The PDK used here is ASAP7 with modified .lib files: the timing, capacitance and power values were changed, while the .lef, .gds and wire RC files are unchanged. All results below are for the modified .lib, and differ from what the original PDK gives.

$ cat src/rtl/mult_acc_if.sv
// Valid-only stream bundle for mult_acc: sample inputs (master drives) and
// registered results (slave drives).
interface mult_acc_if #(
  parameter int A_DATA_WIDTH = 25,
  parameter int B_DATA_WIDTH = 18,
  parameter int C_DATA_WIDTH = 48,
  parameter int P_DATA_WIDTH = 48,
  parameter int CHAN_WIDTH   = 2
);
  logic                           in_valid;
  logic [CHAN_WIDTH-1:0]          in_chan;
  logic                           in_acc;
  logic signed [A_DATA_WIDTH-1:0] a;
  logic signed [B_DATA_WIDTH-1:0] b;
  logic signed [C_DATA_WIDTH-1:0] c;
  logic                           out_valid;
  logic [CHAN_WIDTH-1:0]          out_chan;
  logic signed [P_DATA_WIDTH-1:0] p;
  logic                           overflow;

  modport master (
    output in_valid, in_chan, in_acc, a, b, c,
    input  out_valid, out_chan, p, overflow
  );

  modport slave (
    input  in_valid, in_chan, in_acc, a, b, c,
    output out_valid, out_chan, p, overflow
  );
endinterface

$ cat src/rtl/mult_acc.sv
// Three-stage signed multiply-add/accumulate with one 48-bit accumulator per channel.
// Define MULT_ACC_SATURATE_EN to saturate p and flag overflow instead of wrapping.
module mult_acc #(
  parameter int A_DATA_WIDTH = 25,
  parameter int B_DATA_WIDTH = 18,
  parameter int C_DATA_WIDTH = 48,
  parameter int P_DATA_WIDTH = 48,
  parameter int NUM_CHANNELS = 4,
  parameter int CHAN_WIDTH   = (NUM_CHANNELS > 1) ? $clog2(NUM_CHANNELS) : 1
) (
  input logic       clk,
  input logic       rst,
  mult_acc_if.slave bus
);
  localparam int MW = A_DATA_WIDTH + B_DATA_WIDTH;

  logic chan_ok;

  // Channel codes past NUM_CHANNELS only exist when NUM_CHANNELS is not a power of two.
  generate
    if ((1 << CHAN_WIDTH) > NUM_CHANNELS) begin : g_chan_chk
      assign chan_ok = (bus.in_chan < CHAN_WIDTH'(NUM_CHANNELS));
    end else begin : g_chan_full
      assign chan_ok = 1'b1;
    end
  endgenerate

  // S1
  logic                           v1_q, v1_d;
  logic [CHAN_WIDTH-1:0]          ch1_q, ch1_d;
  logic                           acc1_q, acc1_d;
  logic signed [A_DATA_WIDTH-1:0] a1_q, a1_d;
  logic signed [B_DATA_WIDTH-1:0] b1_q, b1_d;
  logic signed [47:0]             c1_q, c1_d;
  // S2
  logic                           v2_q, v2_d;
  logic [CHAN_WIDTH-1:0]          ch2_q, ch2_d;
  logic                           acc2_q, acc2_d;
  logic signed [47:0]             m2_q, m2_d;
  logic signed [47:0]             c2_q, c2_d;
  // S3 / outputs
  logic                           out_valid_q, out_valid_d;
  logic [CHAN_WIDTH-1:0]          out_chan_q, out_chan_d;
  logic signed [P_DATA_WIDTH-1:0] p_q, p_d;
  logic signed [47:0]             acc_q [NUM_CHANNELS];
  logic signed [47:0]             acc_d [NUM_CHANNELS];

  logic signed [MW-1:0]           prod;
  logic signed [47:0]             acc_rd;
  logic signed [47:0]             sum;

`ifdef MULT_ACC_SATURATE_EN
  localparam logic [47:0] P_MIN48 = 48'h1 << (P_DATA_WIDTH - 1);
  localparam logic [P_DATA_WIDTH-1:0] P_MIN = P_MIN48[P_DATA_WIDTH-1:0];
  localparam logic [P_DATA_WIDTH-1:0] P_MAX = ~P_MIN;

  logic               overflow_q, overflow_d;
  logic signed [47:0] sum_hi;
`endif

  always_comb begin
    v1_d   = bus.in_valid & chan_ok;
    ch1_d  = bus.in_chan;
    acc1_d = bus.in_acc;
    a1_d   = bus.a;
    b1_d   = bus.b;
    c1_d   = 48'(bus.c);

    prod   = MW'(a1_q) * MW'(b1_q);
    v2_d   = v1_q;
    ch2_d  = ch1_q;
    acc2_d = acc1_q;
    m2_d   = 48'(prod);
    c2_d   = c1_q;

    // Accumulator read and write share S3, so back-to-back same-channel samples chain.
    acc_rd = '0;
    for (int i = 0; i < NUM_CHANNELS; i++) begin
      if (ch2_q == CHAN_WIDTH'(i)) acc_rd = acc_q[i];
    end
    sum = m2_q + (acc2_q ? acc_rd : c2_q);
    for (int i = 0; i < NUM_CHANNELS; i++) begin
      acc_d[i] = (v2_q && (ch2_q == CHAN_WIDTH'(i))) ? sum : acc_q[i];
    end

    out_valid_d = v2_q;
    out_chan_d  = ch2_q;
`ifdef MULT_ACC_SATURATE_EN
    sum_hi     = sum >>> (P_DATA_WIDTH - 1);
    overflow_d = 1'b0;
    p_d        = sum[P_DATA_WIDTH-1:0];
    if (sum_hi != '0 && sum_hi != '1) begin
      overflow_d = 1'b1;
      p_d        = sum[47] ? P_MIN : P_MAX;
    end
`else
    p_d = sum[P_DATA_WIDTH-1:0];
`endif
  end

  always_ff @(posedge clk) begin
    if (rst) begin
      v1_q        <= 1'b0;
      ch1_q       <= '0;
      acc1_q      <= 1'b0;
      a1_q        <= '0;
      b1_q        <= '0;
      c1_q        <= '0;
      v2_q        <= 1'b0;
      ch2_q       <= '0;
      acc2_q      <= 1'b0;
      m2_q        <= '0;
      c2_q        <= '0;
      out_valid_q <= 1'b0;
      out_chan_q  <= '0;
      p_q         <= '0;
      for (int i = 0; i < NUM_CHANNELS; i++) acc_q[i] <= '0;
`ifdef MULT_ACC_SATURATE_EN
      overflow_q  <= 1'b0;
`endif
    end else begin
      v1_q        <= v1_d;
      ch1_q       <= ch1_d;
      acc1_q      <= acc1_d;
      a1_q        <= a1_d;
      b1_q        <= b1_d;
      c1_q        <= c1_d;
      v2_q        <= v2_d;
      ch2_q       <= ch2_d;
      acc2_q      <= acc2_d;
      m2_q        <= m2_d;
      c2_q        <= c2_d;
      out_valid_q <= out_valid_d;
      out_chan_q  <= out_chan_d;
      p_q         <= p_d;
      for (int i = 0; i < NUM_CHANNELS; i++) acc_q[i] <= acc_d[i];
`ifdef MULT_ACC_SATURATE_EN
      overflow_q  <= overflow_d;
`endif
    end
  end

  assign bus.out_valid = out_valid_q;
  assign bus.out_chan  = out_chan_q;
  assign bus.p         = p_q;
`ifdef MULT_ACC_SATURATE_EN
  assign bus.overflow  = overflow_q;
`else
  assign bus.overflow  = 1'b0;
`endif
endmodule

$ cat src/flat_wrapper.sv
// flat-port wrapper written by rule: the top's interface ports become plain ports
module mult_acc_flat 
#(
  parameter int A_DATA_WIDTH = 25,
  parameter int B_DATA_WIDTH = 18,
  parameter int C_DATA_WIDTH = 48,
  parameter int P_DATA_WIDTH = 48,
  parameter int NUM_CHANNELS = 4,
  parameter int CHAN_WIDTH   = (NUM_CHANNELS > 1) ? $clog2(NUM_CHANNELS) : 1
)
  (clk, rst, bus_in_valid, bus_in_chan, bus_in_acc, bus_a, bus_b, bus_c, bus_out_valid, bus_out_chan, bus_p, bus_overflow);
  mult_acc_if #(.A_DATA_WIDTH(A_DATA_WIDTH), .B_DATA_WIDTH(B_DATA_WIDTH), .C_DATA_WIDTH(C_DATA_WIDTH), .P_DATA_WIDTH(P_DATA_WIDTH), .CHAN_WIDTH(CHAN_WIDTH)) bus_i ();
  input logic clk;
  input logic rst;
  input wire logic [$bits(bus_i.in_valid)-1:0] bus_in_valid;
  input wire logic [$bits(bus_i.in_chan)-1:0] bus_in_chan;
  input wire logic [$bits(bus_i.in_acc)-1:0] bus_in_acc;
  input wire logic [$bits(bus_i.a)-1:0] bus_a;
  input wire logic [$bits(bus_i.b)-1:0] bus_b;
  input wire logic [$bits(bus_i.c)-1:0] bus_c;
  output wire logic [$bits(bus_i.out_valid)-1:0] bus_out_valid;
  output wire logic [$bits(bus_i.out_chan)-1:0] bus_out_chan;
  output wire logic [$bits(bus_i.p)-1:0] bus_p;
  output wire logic [$bits(bus_i.overflow)-1:0] bus_overflow;
  assign bus_i.in_valid = bus_in_valid;
  assign bus_i.in_chan = bus_in_chan;
  assign bus_i.in_acc = bus_in_acc;
  assign bus_i.a = bus_a;
  assign bus_i.b = bus_b;
  assign bus_i.c = bus_c;
  assign bus_out_valid = bus_i.out_valid;
  assign bus_out_chan = bus_i.out_chan;
  assign bus_p = bus_i.p;
  assign bus_overflow = bus_i.overflow;
  mult_acc #(.A_DATA_WIDTH(A_DATA_WIDTH), .B_DATA_WIDTH(B_DATA_WIDTH), .C_DATA_WIDTH(C_DATA_WIDTH), .P_DATA_WIDTH(P_DATA_WIDTH), .NUM_CHANNELS(NUM_CHANNELS), .CHAN_WIDTH(CHAN_WIDTH)) u_core (.clk(clk), .rst(rst), .bus(bus_i));
endmodule
$ cat config.mk
export PLATFORM = asap7
export DESIGN_NAME = mult_acc_flat
export DESIGN_NICKNAME = d
export VERILOG_FILES = /design/src/rtl/mult_acc_if.sv /design/src/rtl/mult_acc.sv /design/src/flat_wrapper.sv
export SDC_FILE = /design/constraint.sdc
export NUM_CORES = 2
export LEC_CHECK = 0
export BC_NLDM_LIB_FILES = /design/modified/asap7sc7p5t_AO_RVT_FF_nldm_211120.lib /design/modified/asap7sc7p5t_INVBUF_RVT_FF_nldm_220122.lib /design/modified/asap7sc7p5t_OA_RVT_FF_nldm_211120.lib /design/modified/asap7sc7p5t_SIMPLE_RVT_FF_nldm_211120.lib /design/modified/asap7sc7p5t_SEQ_RVT_FF_nldm_220123.lib
export BUFFER_PORTS_ARGS = -buffer_cell BUFx2_ASAP7_75t_R
export CORE_MARGIN = 1
export CORE_UTILIZATION = 50
export CORNER = BC
export CTS_CLUSTER_SIZE = 25
export DETAILED_ROUTE_END_ITERATION = 6
export HOLD_SLACK_MARGIN = 6.0
export PLACE_DENSITY = 0.69
export SLEW_MARGIN = 20
export SYNTH_ARGS = -nofsm -noshare
export SYNTH_HDL_FRONTEND = slang
export SYNTH_SLANG_ARGS = --single-unit
$ cat constraint.sdc
# times in ps, capacitances in fF
create_clock -name clk -period 1274 [get_ports clk]
set_input_delay 191.1 -clock clk [delete_from_list [all_inputs] [get_ports clk]]
set_output_delay 191.1 -clock clk [all_outputs]
set_load 2 [all_outputs]
$ cat asap7_excerpts/config.mk
# Some lines of asap7/config.mk
# A value set with ?= is a default, which the design's own settings replace.
export DONT_USE_CELLS          = *x1p*_ASAP7* *xp*_ASAP7*
export DONT_USE_CELLS          += SDF* ICG*
export IO_PLACER_H             ?= M4
export IO_PLACER_V             ?= M5
export MIN_ROUTING_LAYER       ?= M2
export MIN_CLK_ROUTING_LAYER   ?= M4
export MAX_ROUTING_LAYER       ?= M7
$ cat asap7_excerpts/tech.lef
# Some lines of asap7/lef/asap7_tech_1x_201209.lef
LAYER M1
  TYPE ROUTING ;
  DIRECTION VERTICAL ;
  PITCH 0.036 ;
  WIDTH 0.018 ;
END M1
LAYER M2
  TYPE ROUTING ;
  DIRECTION HORIZONTAL ;
  WIDTH 0.018 ;
  PITCH 0.045 0.036 ;
END M2
LAYER M3
  TYPE ROUTING ;
  DIRECTION VERTICAL ;
  PITCH 0.036 ;
  WIDTH 0.018 ;
END M3
LAYER M4
  TYPE ROUTING ;
  DIRECTION HORIZONTAL ;
  PITCH 0.048 ;
  WIDTH 0.024 ;
END M4
LAYER M5
  TYPE ROUTING ;
  DIRECTION VERTICAL ;
  PITCH 0.048 ;
  WIDTH 0.024 ;
END M5
LAYER M6
  TYPE ROUTING ;
  DIRECTION HORIZONTAL ;
  PITCH 0.064 ;
  WIDTH 0.032 ;
END M6
LAYER M7
  TYPE ROUTING ;
  DIRECTION VERTICAL ;
  PITCH 0.064 ;
  WIDTH 0.032 ;
  TYPE ROUTING ;
  DIRECTION VERTICAL ;
END M7
# Some lines of asap7/lef/asap7sc7p5t_28_R_1x_220121a.lef
SITE asap7sc7p5t
  CLASS CORE ;
  SIZE 0.054 BY 0.270 ;
END asap7sc7p5t
$ cat asap7_excerpts/setRC.tcl
# Some lines of asap7/setRC.tcl
# kohm/um and fF/um, for estimates until the routed wires are extracted.
set_layer_rc -layer M2 -resistance 4.62311E-02 -capacitance 1.84542E-01
set_layer_rc -layer M3 -resistance 3.63251E-02 -capacitance 1.53955E-01
set_layer_rc -layer M4 -resistance 2.03083E-02 -capacitance 1.89434E-01
set_layer_rc -layer M5 -resistance 1.93005E-02 -capacitance 1.71593E-01
set_layer_rc -layer M6 -resistance 1.18619E-02 -capacitance 1.76146E-01
set_layer_rc -layer M7 -resistance 1.25311E-02 -capacitance 1.47030E-01
set_wire_rc -signal -resistance 3.23151E-02 -capacitance 1.73323E-01
set_wire_rc -clock -resistance 5.13971E-02 -capacitance 1.44549E-01
$ cat asap7_excerpts/modified/cells.lib
/* Modified .lib (not the original ASAP7 values) */
/* An excerpt, not the whole library; the values are the modified ones that the flow read. Cells:
   for some kinds of gate, the type with the most total area after synthesis. It also covers part of
   the worst setup path after synthesis. Delay tables are given for some arcs of that path, cut to
   the rows and columns near its slews and loads. Where several tables fit an arc's edges, the
   slowest sets its delay; tables that set no delay on this path are left out. Further tables are
   examples, with their first few index points only. All files have the units and conditions of the
   first. Other cells, attributes and tables are omitted. */
/* /design/modified/asap7sc7p5t_AO_RVT_FF_nldm_211120.lib (modified) */
library (asap7sc7p5t_AO_RVT_FF_nldm_211120) {
  delay_model : table_lookup;
  capacitive_load_unit (1,ff);
  leakage_power_unit : "1pW";
  time_unit : "1ps";
  voltage_unit : "1V";
  nom_voltage : 0.77;
  lu_table_template (delay_template_7x7_x1) {
    variable_1 : input_net_transition;
    variable_2 : total_output_net_capacitance;
  }
  cell (AO21x1_ASAP7_75t_R) {
    area : 0.08748;
    leakage_power () {
      value : 157.469;
    }
    pin (Y) {
      direction : output;
      function : "(A1 * A2) + (B)";
      timing () {
        related_pin : "B";
        timing_sense : positive_unate;
        timing_type : combinational;
        when : "(!A1 * A2)";
        cell_fall (delay_template_7x7_x1) {
          index_1 ("5, 10");
          index_2 ("0.72, 1.44, 2.88, 5.76");
          values ( \
            "22.329, 25.5817, 31.2323, 41.5403", \
            "23.99, 27.2452, 32.8792, 43.203" \
          );
        }
      }
    }
    pin (A1) {
      direction : input;
      capacitance : 0.477406;
      rise_capacitance : 0.477406;
      fall_capacitance : 0.47093;
    }
    pin (A2) {
      direction : input;
      capacitance : 0.488313;
      rise_capacitance : 0.488313;
      fall_capacitance : 0.488181;
    }
    pin (B) {
      direction : input;
      capacitance : 0.488537;
      rise_capacitance : 0.48265;
      fall_capacitance : 0.488537;
    }
  }
}
/* /design/modified/asap7sc7p5t_INVBUF_RVT_FF_nldm_220122.lib (modified) */
library (asap7sc7p5t_INVBUF_RVT_FF_nldm_211120) {
  lu_table_template (delay_template_7x7_x1) {
    variable_1 : input_net_transition;
    variable_2 : total_output_net_capacitance;
  }
  cell (BUFx2_ASAP7_75t_R) {
    area : 0.0729;
    leakage_power () {
      value : 137.426;
    }
    pin (Y) {
      direction : output;
      function : "A";
      timing () {
        related_pin : "A";
        timing_sense : positive_unate;
        timing_type : combinational;
        cell_fall (delay_template_7x7_x1) {
          index_1 ("40, 80, 160");
          index_2 ("5.76, 11.52, 23.04");
          values ( \
            "53.6938, 66.5522, 91.3617", \
            "66.4128, 79.6273, 104.371", \
            "84.4554, 97.9312, 122.748" \
          );
        }
      }
    }
    pin (A) {
      direction : input;
      capacitance : 0.530879;
      rise_capacitance : 0.530879;
      fall_capacitance : 0.53057;
    }
  }
  cell (INVx1_ASAP7_75t_R) {
    area : 0.04374;
    leakage_power () {
      value : 33.2685;
    }
    pin (Y) {
      direction : output;
      function : "!A";
      timing () {
        related_pin : "A";
        timing_sense : negative_unate;
        timing_type : combinational;
        cell_fall (delay_template_7x7_x1) {
          index_1 ("20, 40");
          index_2 ("1.44, 2.88");
          values ( \
            "11.0746, 15.6512", \
            "14.1882, 20.3768" \
          );
        }
      }
    }
    pin (A) {
      direction : input;
      capacitance : 0.69739;
      rise_capacitance : 0.697352;
      fall_capacitance : 0.69739;
    }
  }
}
/* /design/modified/asap7sc7p5t_OA_RVT_FF_nldm_211120.lib (modified) */
library (asap7sc7p5t_OA_RVT_FF_nldm_211120) {
  lu_table_template (delay_template_7x7_x1) {
    variable_1 : input_net_transition;
    variable_2 : total_output_net_capacitance;
  }
  cell (OA211x2_ASAP7_75t_R) {
    area : 0.11664;
    leakage_power () {
      value : 126.35;
    }
    pin (Y) {
      direction : output;
      function : "(A1 * B * C) + (A2 * B * C)";
      timing () {
        related_pin : "B";
        timing_sense : positive_unate;
        timing_type : combinational;
        when : "(A1 * A2 * C)";
        cell_fall (delay_template_7x7_x1) {
          index_1 ("5, 10, 20");
          index_2 ("1.44, 2.88");
          values ( \
            "28.8951, 32.1483", \
            "30.6846, 33.934", \
            "34.2189, 37.4729" \
          );
        }
      }
    }
    pin (A1) {
      direction : input;
      capacitance : 0.503284;
      rise_capacitance : 0.499074;
      fall_capacitance : 0.503284;
    }
    pin (A2) {
      direction : input;
      capacitance : 0.53049;
      rise_capacitance : 0.530162;
      fall_capacitance : 0.53049;
    }
    pin (B) {
      direction : input;
      capacitance : 0.406426;
      rise_capacitance : 0.406426;
      fall_capacitance : 0.400171;
    }
    pin (C) {
      direction : input;
      capacitance : 0.415953;
      rise_capacitance : 0.415953;
      fall_capacitance : 0.408402;
    }
  }
}
/* /design/modified/asap7sc7p5t_SIMPLE_RVT_FF_nldm_211120.lib (modified) */
library (asap7sc7p5t_SIMPLE_RVT_FF_nldm_250407) {
  lu_table_template (delay_template_7x7) {
    variable_1 : input_net_transition;
    variable_2 : total_output_net_capacitance;
  }
  power_lut_template (power_template_7x7) {
    variable_1 : input_transition_time;
    variable_2 : total_output_net_capacitance;
  }
  cell (AND2x2_ASAP7_75t_R) {
    area : 0.08748;
    cell_leakage_power : 137.084;
    leakage_power () {
      value : 137.084;
    }
    pin (Y) {
      direction : output;
      function : "(A * B)";
      timing () {
        related_pin : "B";
        timing_sense : positive_unate;
        timing_type : combinational;
        cell_rise (delay_template_7x7) {
          index_1 ("5, 10");
          index_2 ("1.44, 2.88");
          values ( \
            "15.2802, 17.9172", \
            "16.8078, 19.4333" \
          );
        }
      }
    }
    pin (A) {
      direction : input;
      capacitance : 0.537251;
      rise_capacitance : 0.537251;
      fall_capacitance : 0.526524;
    }
    pin (B) {
      direction : input;
      capacitance : 0.54816;
      rise_capacitance : 0.547332;
      fall_capacitance : 0.54816;
    }
  }
  cell (FAx1_ASAP7_75t_R) {
    area : 0.20412;
    cell_leakage_power : 149.793;
    leakage_power () {
      value : 149.793;
    }
    pin (CON) {
      direction : output;
      function : "(!A * !B) + (!A * !CI) + (!B * !CI)";
      internal_power () {
        related_pin : "CI";
        rise_power (power_template_7x7) {
          index_1 ("5, 10, 20");
          index_2 ("0.72, 1.44");
          values ( \
            "0.896436, 0.90261", \
            "0.883243, 0.892925", \
            "0.862486, 0.876607" \
          );
        }
      }
    }
    pin (SN) {
      direction : output;
      function : "(A * B * !CI) + (A * !B * CI) + (!A * B * CI) + (!A * !B * !CI)";
      timing () {
        related_pin : "CON";
        timing_sense : negative_unate;
        timing_type : combinational_rise;
        when : "(!A * !B * CI)";
        cell_rise (delay_template_7x7) {
          index_1 ("20, 40");
          index_2 ("0.72, 1.44");
          values ( \
            "16.1555, 20.349", \
            "20.9809, 26.5278" \
          );
        }
      }
    }
    pin (A) {
      direction : input;
      capacitance : 1.81852;
      rise_capacitance : 1.81852;
      fall_capacitance : 1.81685;
    }
    pin (B) {
      direction : input;
      capacitance : 1.99536;
      rise_capacitance : 1.99245;
      fall_capacitance : 1.99536;
    }
    pin (CI) {
      direction : input;
      capacitance : 1.46965;
      rise_capacitance : 1.46765;
      fall_capacitance : 1.46965;
    }
  }
  cell (NAND2x1_ASAP7_75t_R) {
    area : 0.08748;
    cell_leakage_power : 83.9762;
    leakage_power () {
      value : 83.9762;
    }
    pin (Y) {
      direction : output;
      function : "(!A) + (!B)";
      timing () {
        related_pin : "A";
        timing_sense : negative_unate;
        timing_type : combinational;
        cell_rise (delay_template_7x7) {
          index_1 ("5, 10");
          index_2 ("0.72, 1.44");
          values ( \
            "7.67739, 9.65963", \
            "9.30004, 11.2941" \
          );
        }
      }
    }
    pin (A) {
      direction : input;
      capacitance : 0.852394;
      rise_capacitance : 0.852394;
      fall_capacitance : 0.825795;
    }
    pin (B) {
      direction : input;
      capacitance : 0.853634;
      rise_capacitance : 0.852363;
      fall_capacitance : 0.853634;
    }
  }
  cell (NOR2x1_ASAP7_75t_R) {
    area : 0.08748;
    cell_leakage_power : 55.9649;
    leakage_power () {
      value : 55.9649;
    }
    pin (Y) {
      direction : output;
      function : "(!A * !B)";
      timing () {
        related_pin : "B";
        timing_sense : negative_unate;
        timing_type : combinational;
        cell_rise (delay_template_7x7) {
          index_1 ("40, 80");
          index_2 ("0.72, 1.44, 2.88");
          values ( \
            "21.5963, 28.3989, 39.3617", \
            "27.4328, 36.3391, 50.8117" \
          );
        }
      }
      internal_power () {
        related_pin : "B";
        rise_power (power_template_7x7) {
          index_1 ("5, 10, 20");
          index_2 ("0.72, 1.44, 2.88");
          values ( \
            "0.588605, 0.602207, 0.613148", \
            "0.573481, 0.584762, 0.599628", \
            "0.570809, 0.576532, 0.586013" \
          );
        }
      }
    }
    pin (A) {
      direction : input;
      capacitance : 1.13302;
      rise_capacitance : 1.09486;
      fall_capacitance : 1.13302;
    }
    pin (B) {
      direction : input;
      capacitance : 1.14836;
      rise_capacitance : 1.14836;
      fall_capacitance : 1.14632;
    }
  }
  cell (OR2x2_ASAP7_75t_R) {
    area : 0.08748;
    cell_leakage_power : 111.071;
    leakage_power () {
      value : 111.071;
    }
    pin (Y) {
      direction : output;
      function : "(A) + (B)";
    }
    pin (A) {
      direction : input;
      capacitance : 0.447813;
      rise_capacitance : 0.437979;
      fall_capacitance : 0.447813;
    }
    pin (B) {
      direction : input;
      capacitance : 0.446193;
      rise_capacitance : 0.446193;
      fall_capacitance : 0.445747;
    }
  }
  cell (OR5x1_ASAP7_75t_R) {
    area : 0.11664;
    pin (Y) {
      direction : output;
      function : "(A) + (B) + (C) + (D) + (E)";
      timing () {
        related_pin : "E";
        timing_sense : positive_unate;
        timing_type : combinational;
        cell_fall (delay_template_7x7) {
          index_1 ("10, 20, 40");
          index_2 ("0.72, 1.44");
          values ( \
            "40.7533, 44.744", \
            "42.5859, 46.5797", \
            "45.5818, 49.5942" \
          );
        }
      }
    }
    pin (A) {
      direction : input;
      capacitance : 0.442525;
      rise_capacitance : 0.442525;
      fall_capacitance : 0.44104;
    }
    pin (B) {
      direction : input;
      capacitance : 0.407533;
      rise_capacitance : 0.398646;
      fall_capacitance : 0.407533;
    }
    pin (C) {
      direction : input;
      capacitance : 0.40597;
      rise_capacitance : 0.396651;
      fall_capacitance : 0.40597;
    }
    pin (D) {
      direction : input;
      capacitance : 0.406286;
      rise_capacitance : 0.396244;
      fall_capacitance : 0.406286;
    }
    pin (E) {
      direction : input;
      capacitance : 0.438086;
      rise_capacitance : 0.427404;
      fall_capacitance : 0.438086;
    }
  }
  cell (TIELOx1_ASAP7_75t_R) {
    area : 0.04374;
    cell_leakage_power : 1.75863;
    leakage_power () {
      value : 1.75863;
    }
    pin (L) {
      direction : output;
      function : "0";
    }
  }
  cell (XNOR2x2_ASAP7_75t_R) {
    area : 0.16038;
    cell_leakage_power : 194.5;
    leakage_power () {
      value : 194.5;
    }
    pin (Y) {
      direction : output;
      function : "(A * B) + (!A * !B)";
    }
    pin (A) {
      direction : input;
      capacitance : 0.85497;
      rise_capacitance : 0.849906;
      fall_capacitance : 0.85497;
    }
    pin (B) {
      direction : input;
      capacitance : 0.801329;
      rise_capacitance : 0.801329;
      fall_capacitance : 0.725391;
    }
  }
  cell (XOR2x2_ASAP7_75t_R) {
    area : 0.16038;
    pin (Y) {
      direction : output;
      function : "(A * !B) + (!A * B)";
      timing () {
        related_pin : "B";
        timing_sense : non_unate;
        timing_type : combinational;
        cell_rise (delay_template_7x7) {
          index_1 ("5, 10");
          index_2 ("1.44, 2.88");
          values ( \
            "32.071, 35.6056", \
            "34.2793, 37.824" \
          );
        }
      }
    }
    pin (A) {
      direction : input;
      capacitance : 0.786703;
      rise_capacitance : 0.725788;
      fall_capacitance : 0.786703;
    }
    pin (B) {
      direction : input;
      capacitance : 0.854575;
      rise_capacitance : 0.854575;
      fall_capacitance : 0.849408;
    }
  }
}
/* /design/modified/asap7sc7p5t_SEQ_RVT_FF_nldm_220123.lib (modified) */
library (asap7sc7p5t_SEQ_RVT_FF_nldm_220123) {
  lu_table_template (delay_template_7x7) {
    variable_1 : input_net_transition;
    variable_2 : total_output_net_capacitance;
  }
  power_lut_template (passive_power_template_7x1) {
    variable_1 : input_transition_time;
  }
  cell (DFFHQNx1_ASAP7_75t_R) {
    area : 0.2916;
    leakage_power () {
      value : 280.298;
    }
    pin (QN) {
      direction : output;
      function : "IQN";
      timing () {
        related_pin : "CLK";
        timing_sense : non_unate;
        timing_type : rising_edge;
        cell_fall (delay_template_7x7) {
          index_1 ("5, 10, 20");
          index_2 ("2.88, 5.76, 11.52");
          values ( \
            "70.6613, 85.7233, 110.845", \
            "73.2615, 88.3218, 113.419", \
            "77.8683, 92.9336, 118.082" \
          );
        }
      }
    }
    pin (CLK) {
      direction : input;
      capacitance : 0.412388;
      rise_capacitance : 0.408785;
      fall_capacitance : 0.412388;
      internal_power () {
        when : "(!D * !QN)";
        fall_power (passive_power_template_7x1) {
          index_1 ("5, 10");
          values ( \
            "1.00002, 0.991943" \
          );
        }
      }
    }
    pin (D) {
      direction : input;
      capacitance : 0.490866;
      rise_capacitance : 0.490866;
      fall_capacitance : 0.489212;
    }
    ff (IQN,IQNN) {
      clocked_on : "CLK";
      next_state : "!D";
    }
  }
}
# results with the modified .lib
# Use of the excerpt's cells after synthesis
[synth_cell_usage] cell="DFFHQNx1" count=433 total_area_um2=126.263
[synth_cell_usage] cell="FAx1" count=409 total_area_um2=83.485
[synth_cell_usage] cell="NOR2x1" count=557 total_area_um2=48.726
[synth_cell_usage] cell="INVx1" count=871 total_area_um2=38.098
[synth_cell_usage] cell="AND2x2" count=313 total_area_um2=27.381
[synth_cell_usage] cell="OA211x2" count=221 total_area_um2=25.777
[synth_cell_usage] cell="XNOR2x2" count=157 total_area_um2=25.180
[synth_cell_usage] cell="NAND2x1" count=267 total_area_um2=23.357
[synth_cell_usage] cell="XOR2x2" count=116 total_area_um2=18.604
[synth_cell_usage] cell="BUFx2" count=230 total_area_um2=16.767
[synth_cell_usage] cell="AO21x1" count=109 total_area_um2=9.535
[synth_cell_usage] cell="OR2x2" count=109 total_area_um2=9.535
[synth_cell_usage] cell="OR5x1" count=3 total_area_um2=0.350
[synth_cell_usage] cell="TIELOx1" count=1 total_area_um2=0.044
[synth_cell_usage] cell="types not in the excerpt (29)" count=501 total_area_um2=58.874
[synth_cell_usage] cell="all cells" count=4297 total_area_um2=511.977

# Cell delays on the worst setup path before layout
# Ideal clock, no wire load.
[synth_launch] path_type="register -> register" launch_clock_arrival_ps=0.0
[synth_arcs] cell="DFFHQNx1" arc="CLK -> QN" edges="rise -> fall" input_slew_ps=0.0 load_fF=4.01 cell_delay_ps=74.0 out_arrival_ps=74.0
[synth_arcs] cell="BUFx2" arc="A -> Y" edges="fall -> fall" input_slew_ps=51.0 load_fF=7.36 cell_delay_ps=60.8 out_arrival_ps=134.8
[synth_arcs] cell="BUFx2" arc="A -> Y" edges="fall -> fall" input_slew_ps=40.9 load_fF=10.06 cell_delay_ps=63.6 out_arrival_ps=198.4
[synth_arcs] cell="NOR2x1" arc="B -> Y" edges="fall -> rise" input_slew_ps=52.1 load_fF=1.82 cell_delay_ps=34.0 out_arrival_ps=232.3
[synth_arcs] cell="FAx1" arc="A -> SN" edges="rise -> fall" input_slew_ps=44.7 load_fF=0.70 cell_delay_ps=43.9 out_arrival_ps=276.3
[synth_arcs] cell="INVx1" arc="A -> Y" edges="fall -> rise" input_slew_ps=32.1 load_fF=1.99 cell_delay_ps=17.4 out_arrival_ps=293.7
[synth_arcs] cell="FAx1" arc="B -> CON" edges="rise -> fall" input_slew_ps=21.5 load_fF=1.47 cell_delay_ps=25.3 out_arrival_ps=318.9
[synth_arcs] cell="FAx1" arc="CON -> SN" edges="fall -> rise" input_slew_ps=32.4 load_fF=0.70 cell_delay_ps=19.0 out_arrival_ps=337.9
[synth_arcs] cell="INVx1" arc="A -> Y" edges="rise -> fall" input_slew_ps=33.1 load_fF=1.82 cell_delay_ps=14.6 out_arrival_ps=352.5
[synth_arcs] cell="FAx1" arc="A -> CON" edges="fall -> rise" input_slew_ps=17.9 load_fF=0.70 cell_delay_ps=21.7 out_arrival_ps=374.3
[synth_arcs] cell="FAx1" arc="CON -> SN" edges="rise -> fall" input_slew_ps=33.0 load_fF=0.70 cell_delay_ps=16.0 out_arrival_ps=390.3
[synth_arcs] cell="INVx1" arc="A -> Y" edges="fall -> rise" input_slew_ps=26.2 load_fF=1.82 cell_delay_ps=15.3 out_arrival_ps=405.6
[synth_arcs] cell="(+6 left out)"
[synth_arcs] cell="OA21x2" arc="B -> Y" edges="fall -> fall" input_slew_ps=11.3 load_fF=0.49 cell_delay_ps=14.9 out_arrival_ps=660.2
[synth_arcs] cell="AO21x1" arc="B -> Y" edges="fall -> fall" input_slew_ps=6.6 load_fF=1.95 cell_delay_ps=28.1 out_arrival_ps=688.3
[synth_arcs] cell="OR5x1" arc="E -> Y" edges="fall -> fall" input_slew_ps=21.4 load_fF=0.60 cell_delay_ps=42.1 out_arrival_ps=730.5
[synth_arcs] cell="OA21x2" arc="A2 -> Y" edges="fall -> fall" input_slew_ps=13.5 load_fF=1.80 cell_delay_ps=22.5 out_arrival_ps=753.0
[synth_arcs] cell="OA211x2" arc="A1 -> Y" edges="fall -> fall" input_slew_ps=10.2 load_fF=0.96 cell_delay_ps=25.4 out_arrival_ps=778.4
[synth_arcs] cell="MAJx2" arc="C -> Y" edges="fall -> fall" input_slew_ps=11.3 load_fF=1.90 cell_delay_ps=27.7 out_arrival_ps=806.1
[synth_arcs] cell="OA21x2" arc="A2 -> Y" edges="fall -> fall" input_slew_ps=13.6 load_fF=1.20 cell_delay_ps=21.4 out_arrival_ps=827.6
[synth_arcs] cell="OR3x1" arc="B -> Y" edges="fall -> fall" input_slew_ps=8.6 load_fF=0.40 cell_delay_ps=23.7 out_arrival_ps=851.3
[synth_arcs] cell="OA211x2" arc="B -> Y" edges="fall -> fall" input_slew_ps=8.8 load_fF=1.90 cell_delay_ps=31.3 out_arrival_ps=882.6
[synth_arcs] cell="OA21x2" arc="A2 -> Y" edges="fall -> fall" input_slew_ps=14.1 load_fF=0.85 cell_delay_ps=20.9 out_arrival_ps=903.5
[synth_arcs] cell="XOR2x2" arc="B -> Y" edges="fall -> rise" input_slew_ps=7.6 load_fF=0.55 cell_delay_ps=31.0 out_arrival_ps=934.5
[synth_arcs] cell="AND2x2" arc="B -> Y" edges="rise -> rise" input_slew_ps=8.7 load_fF=0.49 cell_delay_ps=14.7 out_arrival_ps=949.2
[synth_path_end] t_arrival_ps=949.2 required_ps=1248.4 setup_slack_ps=299.2

# results with the modified .lib
==> results.ini <==
[timing]
maxSlewHeadroom_pct = 22.1
report.final.setup_viol = 0
fmax_ghz = 0.965
setup_tns_ps = 0
worst_pin_slew_ps = 249
finClkSkew_ps = 16.0
fin_crit_ps = 1036
fin_crit_sh_pct = 81.3
slew_viol_final = 0
rsz0062_at_grt = no
finalHoldViolCount = 0

[place]
io_buffers = 147
dpl.hpwl_mm = 7.68
routabilityCongestion = 0.584

[floorplan]
die_area_mm2 = 0.00116
ioPinCount = 149
chipWidth_um = 34.0
fp-row-count = 118
initial_core_util_pct = 50.3
die_height_um = 34.0
core_area_mm2 = 0.00102

[layout]
nets = 4772
antenna_cells = 0
multi_input_area_um2 = 328
seq_area_um2 = 126
drive_above_1_share_pct = 32.1
fillers = 5300
area_delta_synth_final_pct = 3.30

[critical_path]
cp-startpoint = u_core.b1_q[2]$_SDFF_PP0_
arrival_ps = 1167
critPathCapture = u_core.m2_q[40]$_SDFF_PP0_
r2r_end = u_core.m2_q[40]$_SDFF_PP0_
r2r-start = u_core.b1_q[2]$_SDFF_PP0_
crit_type = flop to flop
reg2reg_slack_ps = 238
cp_max_fo = 15
reg2reg_depth = 24
crit_path_start_kind = flop
crit_path_end_kind = flop
required_ps = 1405

[logic_synthesis]
ys_seq_elements = 433
synth_area_leaders = DFFHQNx1 25%, FAx1 16%, NOR2x1 9.5%
synth.avg_cell_area_um2 = 0.119
synth-seq-area-share_pct = 24.7
synthesis.nets = 4803
synthFlopType = DFFHQNx1
synth_top_area_share_pct = 24.7
syn_area_um2 = 512
yosysMostFrequentCell = INVx1
yosysTopAreaCell = DFFHQNx1
yosysUniqueCellTypes = 43
async_flop_share_pct = 0
synth.top_cells.by_count = 871 x INVx1, 557 x NOR2x1, 433 x DFFHQNx1, 409 x FAx1, 313 x AND2x2
synth_cells = 4297
yosysWarnings = 1

[outcome]
status = finished clean

[global_routing]
grt_util_m2_pct = 26.5
grt_pass1_wl_mm = 15.8
use_m4_pct = 2.02
grt_pass1_vias = 30100
grt_util_m3_pct = 21.5
grt-busiest-layer = M2
overflow = 0
grt_max_degree = 138
grt_usage_pct = 10.5

[pwr]
total_power_w = 0.00275
ir_worst_vdd_mv = 2.92
total_leakage_power_nw = 499
power_density_mw_per_mm2 = 5210

[detailed_routing]
route.detailed.drc = 0
wirelength_mm = 10.1
via_per_inst = 7.07
via_count = 32400
drt_iter0_markers = 840
drt-wirelength-per-cell_um = 2.20
dr.pass1.iters = 4
ant_nets = 0

[job]
max_cap_viol_count = 0

[clock_network]
clkTransAtPathRegs_ps = 25
cts_tree = built
numCtsBuffers = 25
cts_max_path_buffers = 3
postCtsSetupBuffers = 0
ctsHtreeMaxLevel = 1
post_cts_resized = 0
cts-root-buf = BUFx8
hold_buffers = 0
insertion_delay_ps = 149
cts.sinks = 433

[min_path]
hold_class = input port to flop

==> registers in the layout, summed over array words and instances, names as in the netlist, 2 cells and up <==
register	cells
u_core.acc_q	192
u_core.bus.p	48
u_core.c1_q	48
u_core.c2_q	48
u_core.m2_q	43
u_core.a1_q	25
u_core.b1_q	18
u_core.bus.out_chan	2
u_core.ch1_q	2
u_core.ch2_q	2
==> cell usage in the layout (no fill, tap or decap), types with 76 or more instances in the layout <==
master    Yosys  routed
DFFHQNx1    433     419
MAJx2        81      81
INVx1       871     870
OA211x2     221     221
OR2x2       109     109
XOR2x2      116     116
AND2x2      313     313
XNOR2x2     157     157
NAND2x1     267     267
NOR2x1      557     557
BUFx2       230     148
FAx1        409     409
OA21x2       76      76
AO21x1      109     109
==> routing by layer <==
metal	up-vias	wire length, um
M2	18300	3910
M1	12100	-
M3	1843	5000
M6	0	0
M4	142	1000
M7	-	0
M5	0	159
==> cell families after synthesis <==
| logic type | after synthesis | synth area share [%] |
|---|---|---|
| xor+xnor | 275 | 8.62 |
| buf+inv | 1125 | 11.2 |
| compound gates | 539 | 12.4 |
| flops | 433 | 24.7 |
| fa+ha+maj | 490 | 18.4 |
| other cells | 1 | 0.00854 |
| simple gates | 1434 | 24.8 |
==> critical path: stages, from the launching register on <==
cell,delay (ps)
DFFHQNx1,157
BUFx3,83
NOR2x1,37
FAx1,58
INVx1,20
FAx1,62
XOR2x2,49
FAx1,39
INVx1,17
FAx1,40
INVx1,16
FAx1,86
OR2x2,45
MAJx2,29
MAJx2,27
MAJx2,25
OA21x2,17
OA211x2,26
MAJx2,29
OA21x2,22
OR3x1,25
OA211x2,32
OA21x2,21
XOR2x2,31
AND2x2,15
==> how the worst min path moves through the flow <==
stage / startpoint / to / slack (ps) / depth (start not counted)
final: bus_c[39] / u_core.c1_q[39]$_SDFF_PP0_ / 51 / 2
after floorplan: u_core.acc1_q$_SDFF_PP0_ / u_core.acc2_q$_SDFF_PP0_ / 62 / 1
after detailed placement: u_core.c1_q[8]$_SDFF_PP0_ / u_core.c2_q[8]$_SDFF_PP0_ / 63 / 1
after global routing: bus_in_valid / u_core.v1_q$_SDFF_PP0_ / 41 / 2
after CTS: bus_c[39] / u_core.c1_q[39]$_SDFF_PP0_ / 38 / 2
after global placement: u_core.c1_q[5]$_SDFF_PP0_ / u_core.c2_q[5]$_SDFF_PP0_ / 63 / 1
==> power by group <==
group          internal, W  switching (W)  leakage, nW
combinational     0.000961       0.000558          352
clock             0.000205       0.000174         15.1
sequential        0.000811      0.0000447          132
==> layout make-up <==
type	count	share of cell area [%]
Multi-Input combinational cell	2738	62.1
Sequential cell	433	23.9
Inverter	872	7.22
Timing Repair Buffer	195	3.00
Clock buffer	31	1.67
Tap cell	296	1.63
Clock inverter	14	0.466
Tie cell	1	0.00827
==> stage by stage <==
stage	util (%)	hold WS [ps]	worst slack (ps)	std cells	instance area (um2)
final	51.9	51.3	238	4580	529
after global routing	51.9	40.7	196	4580	529
after CTS	51.8	37.7	232	4573	528
after detailed placement	50.7	62.5	231	4528	516
after global placement	50.7	62.7	234	4528	516
after floorplan	-	62.1	299	4297	512
Note: power is estimated with default switching activity, not from simulation.
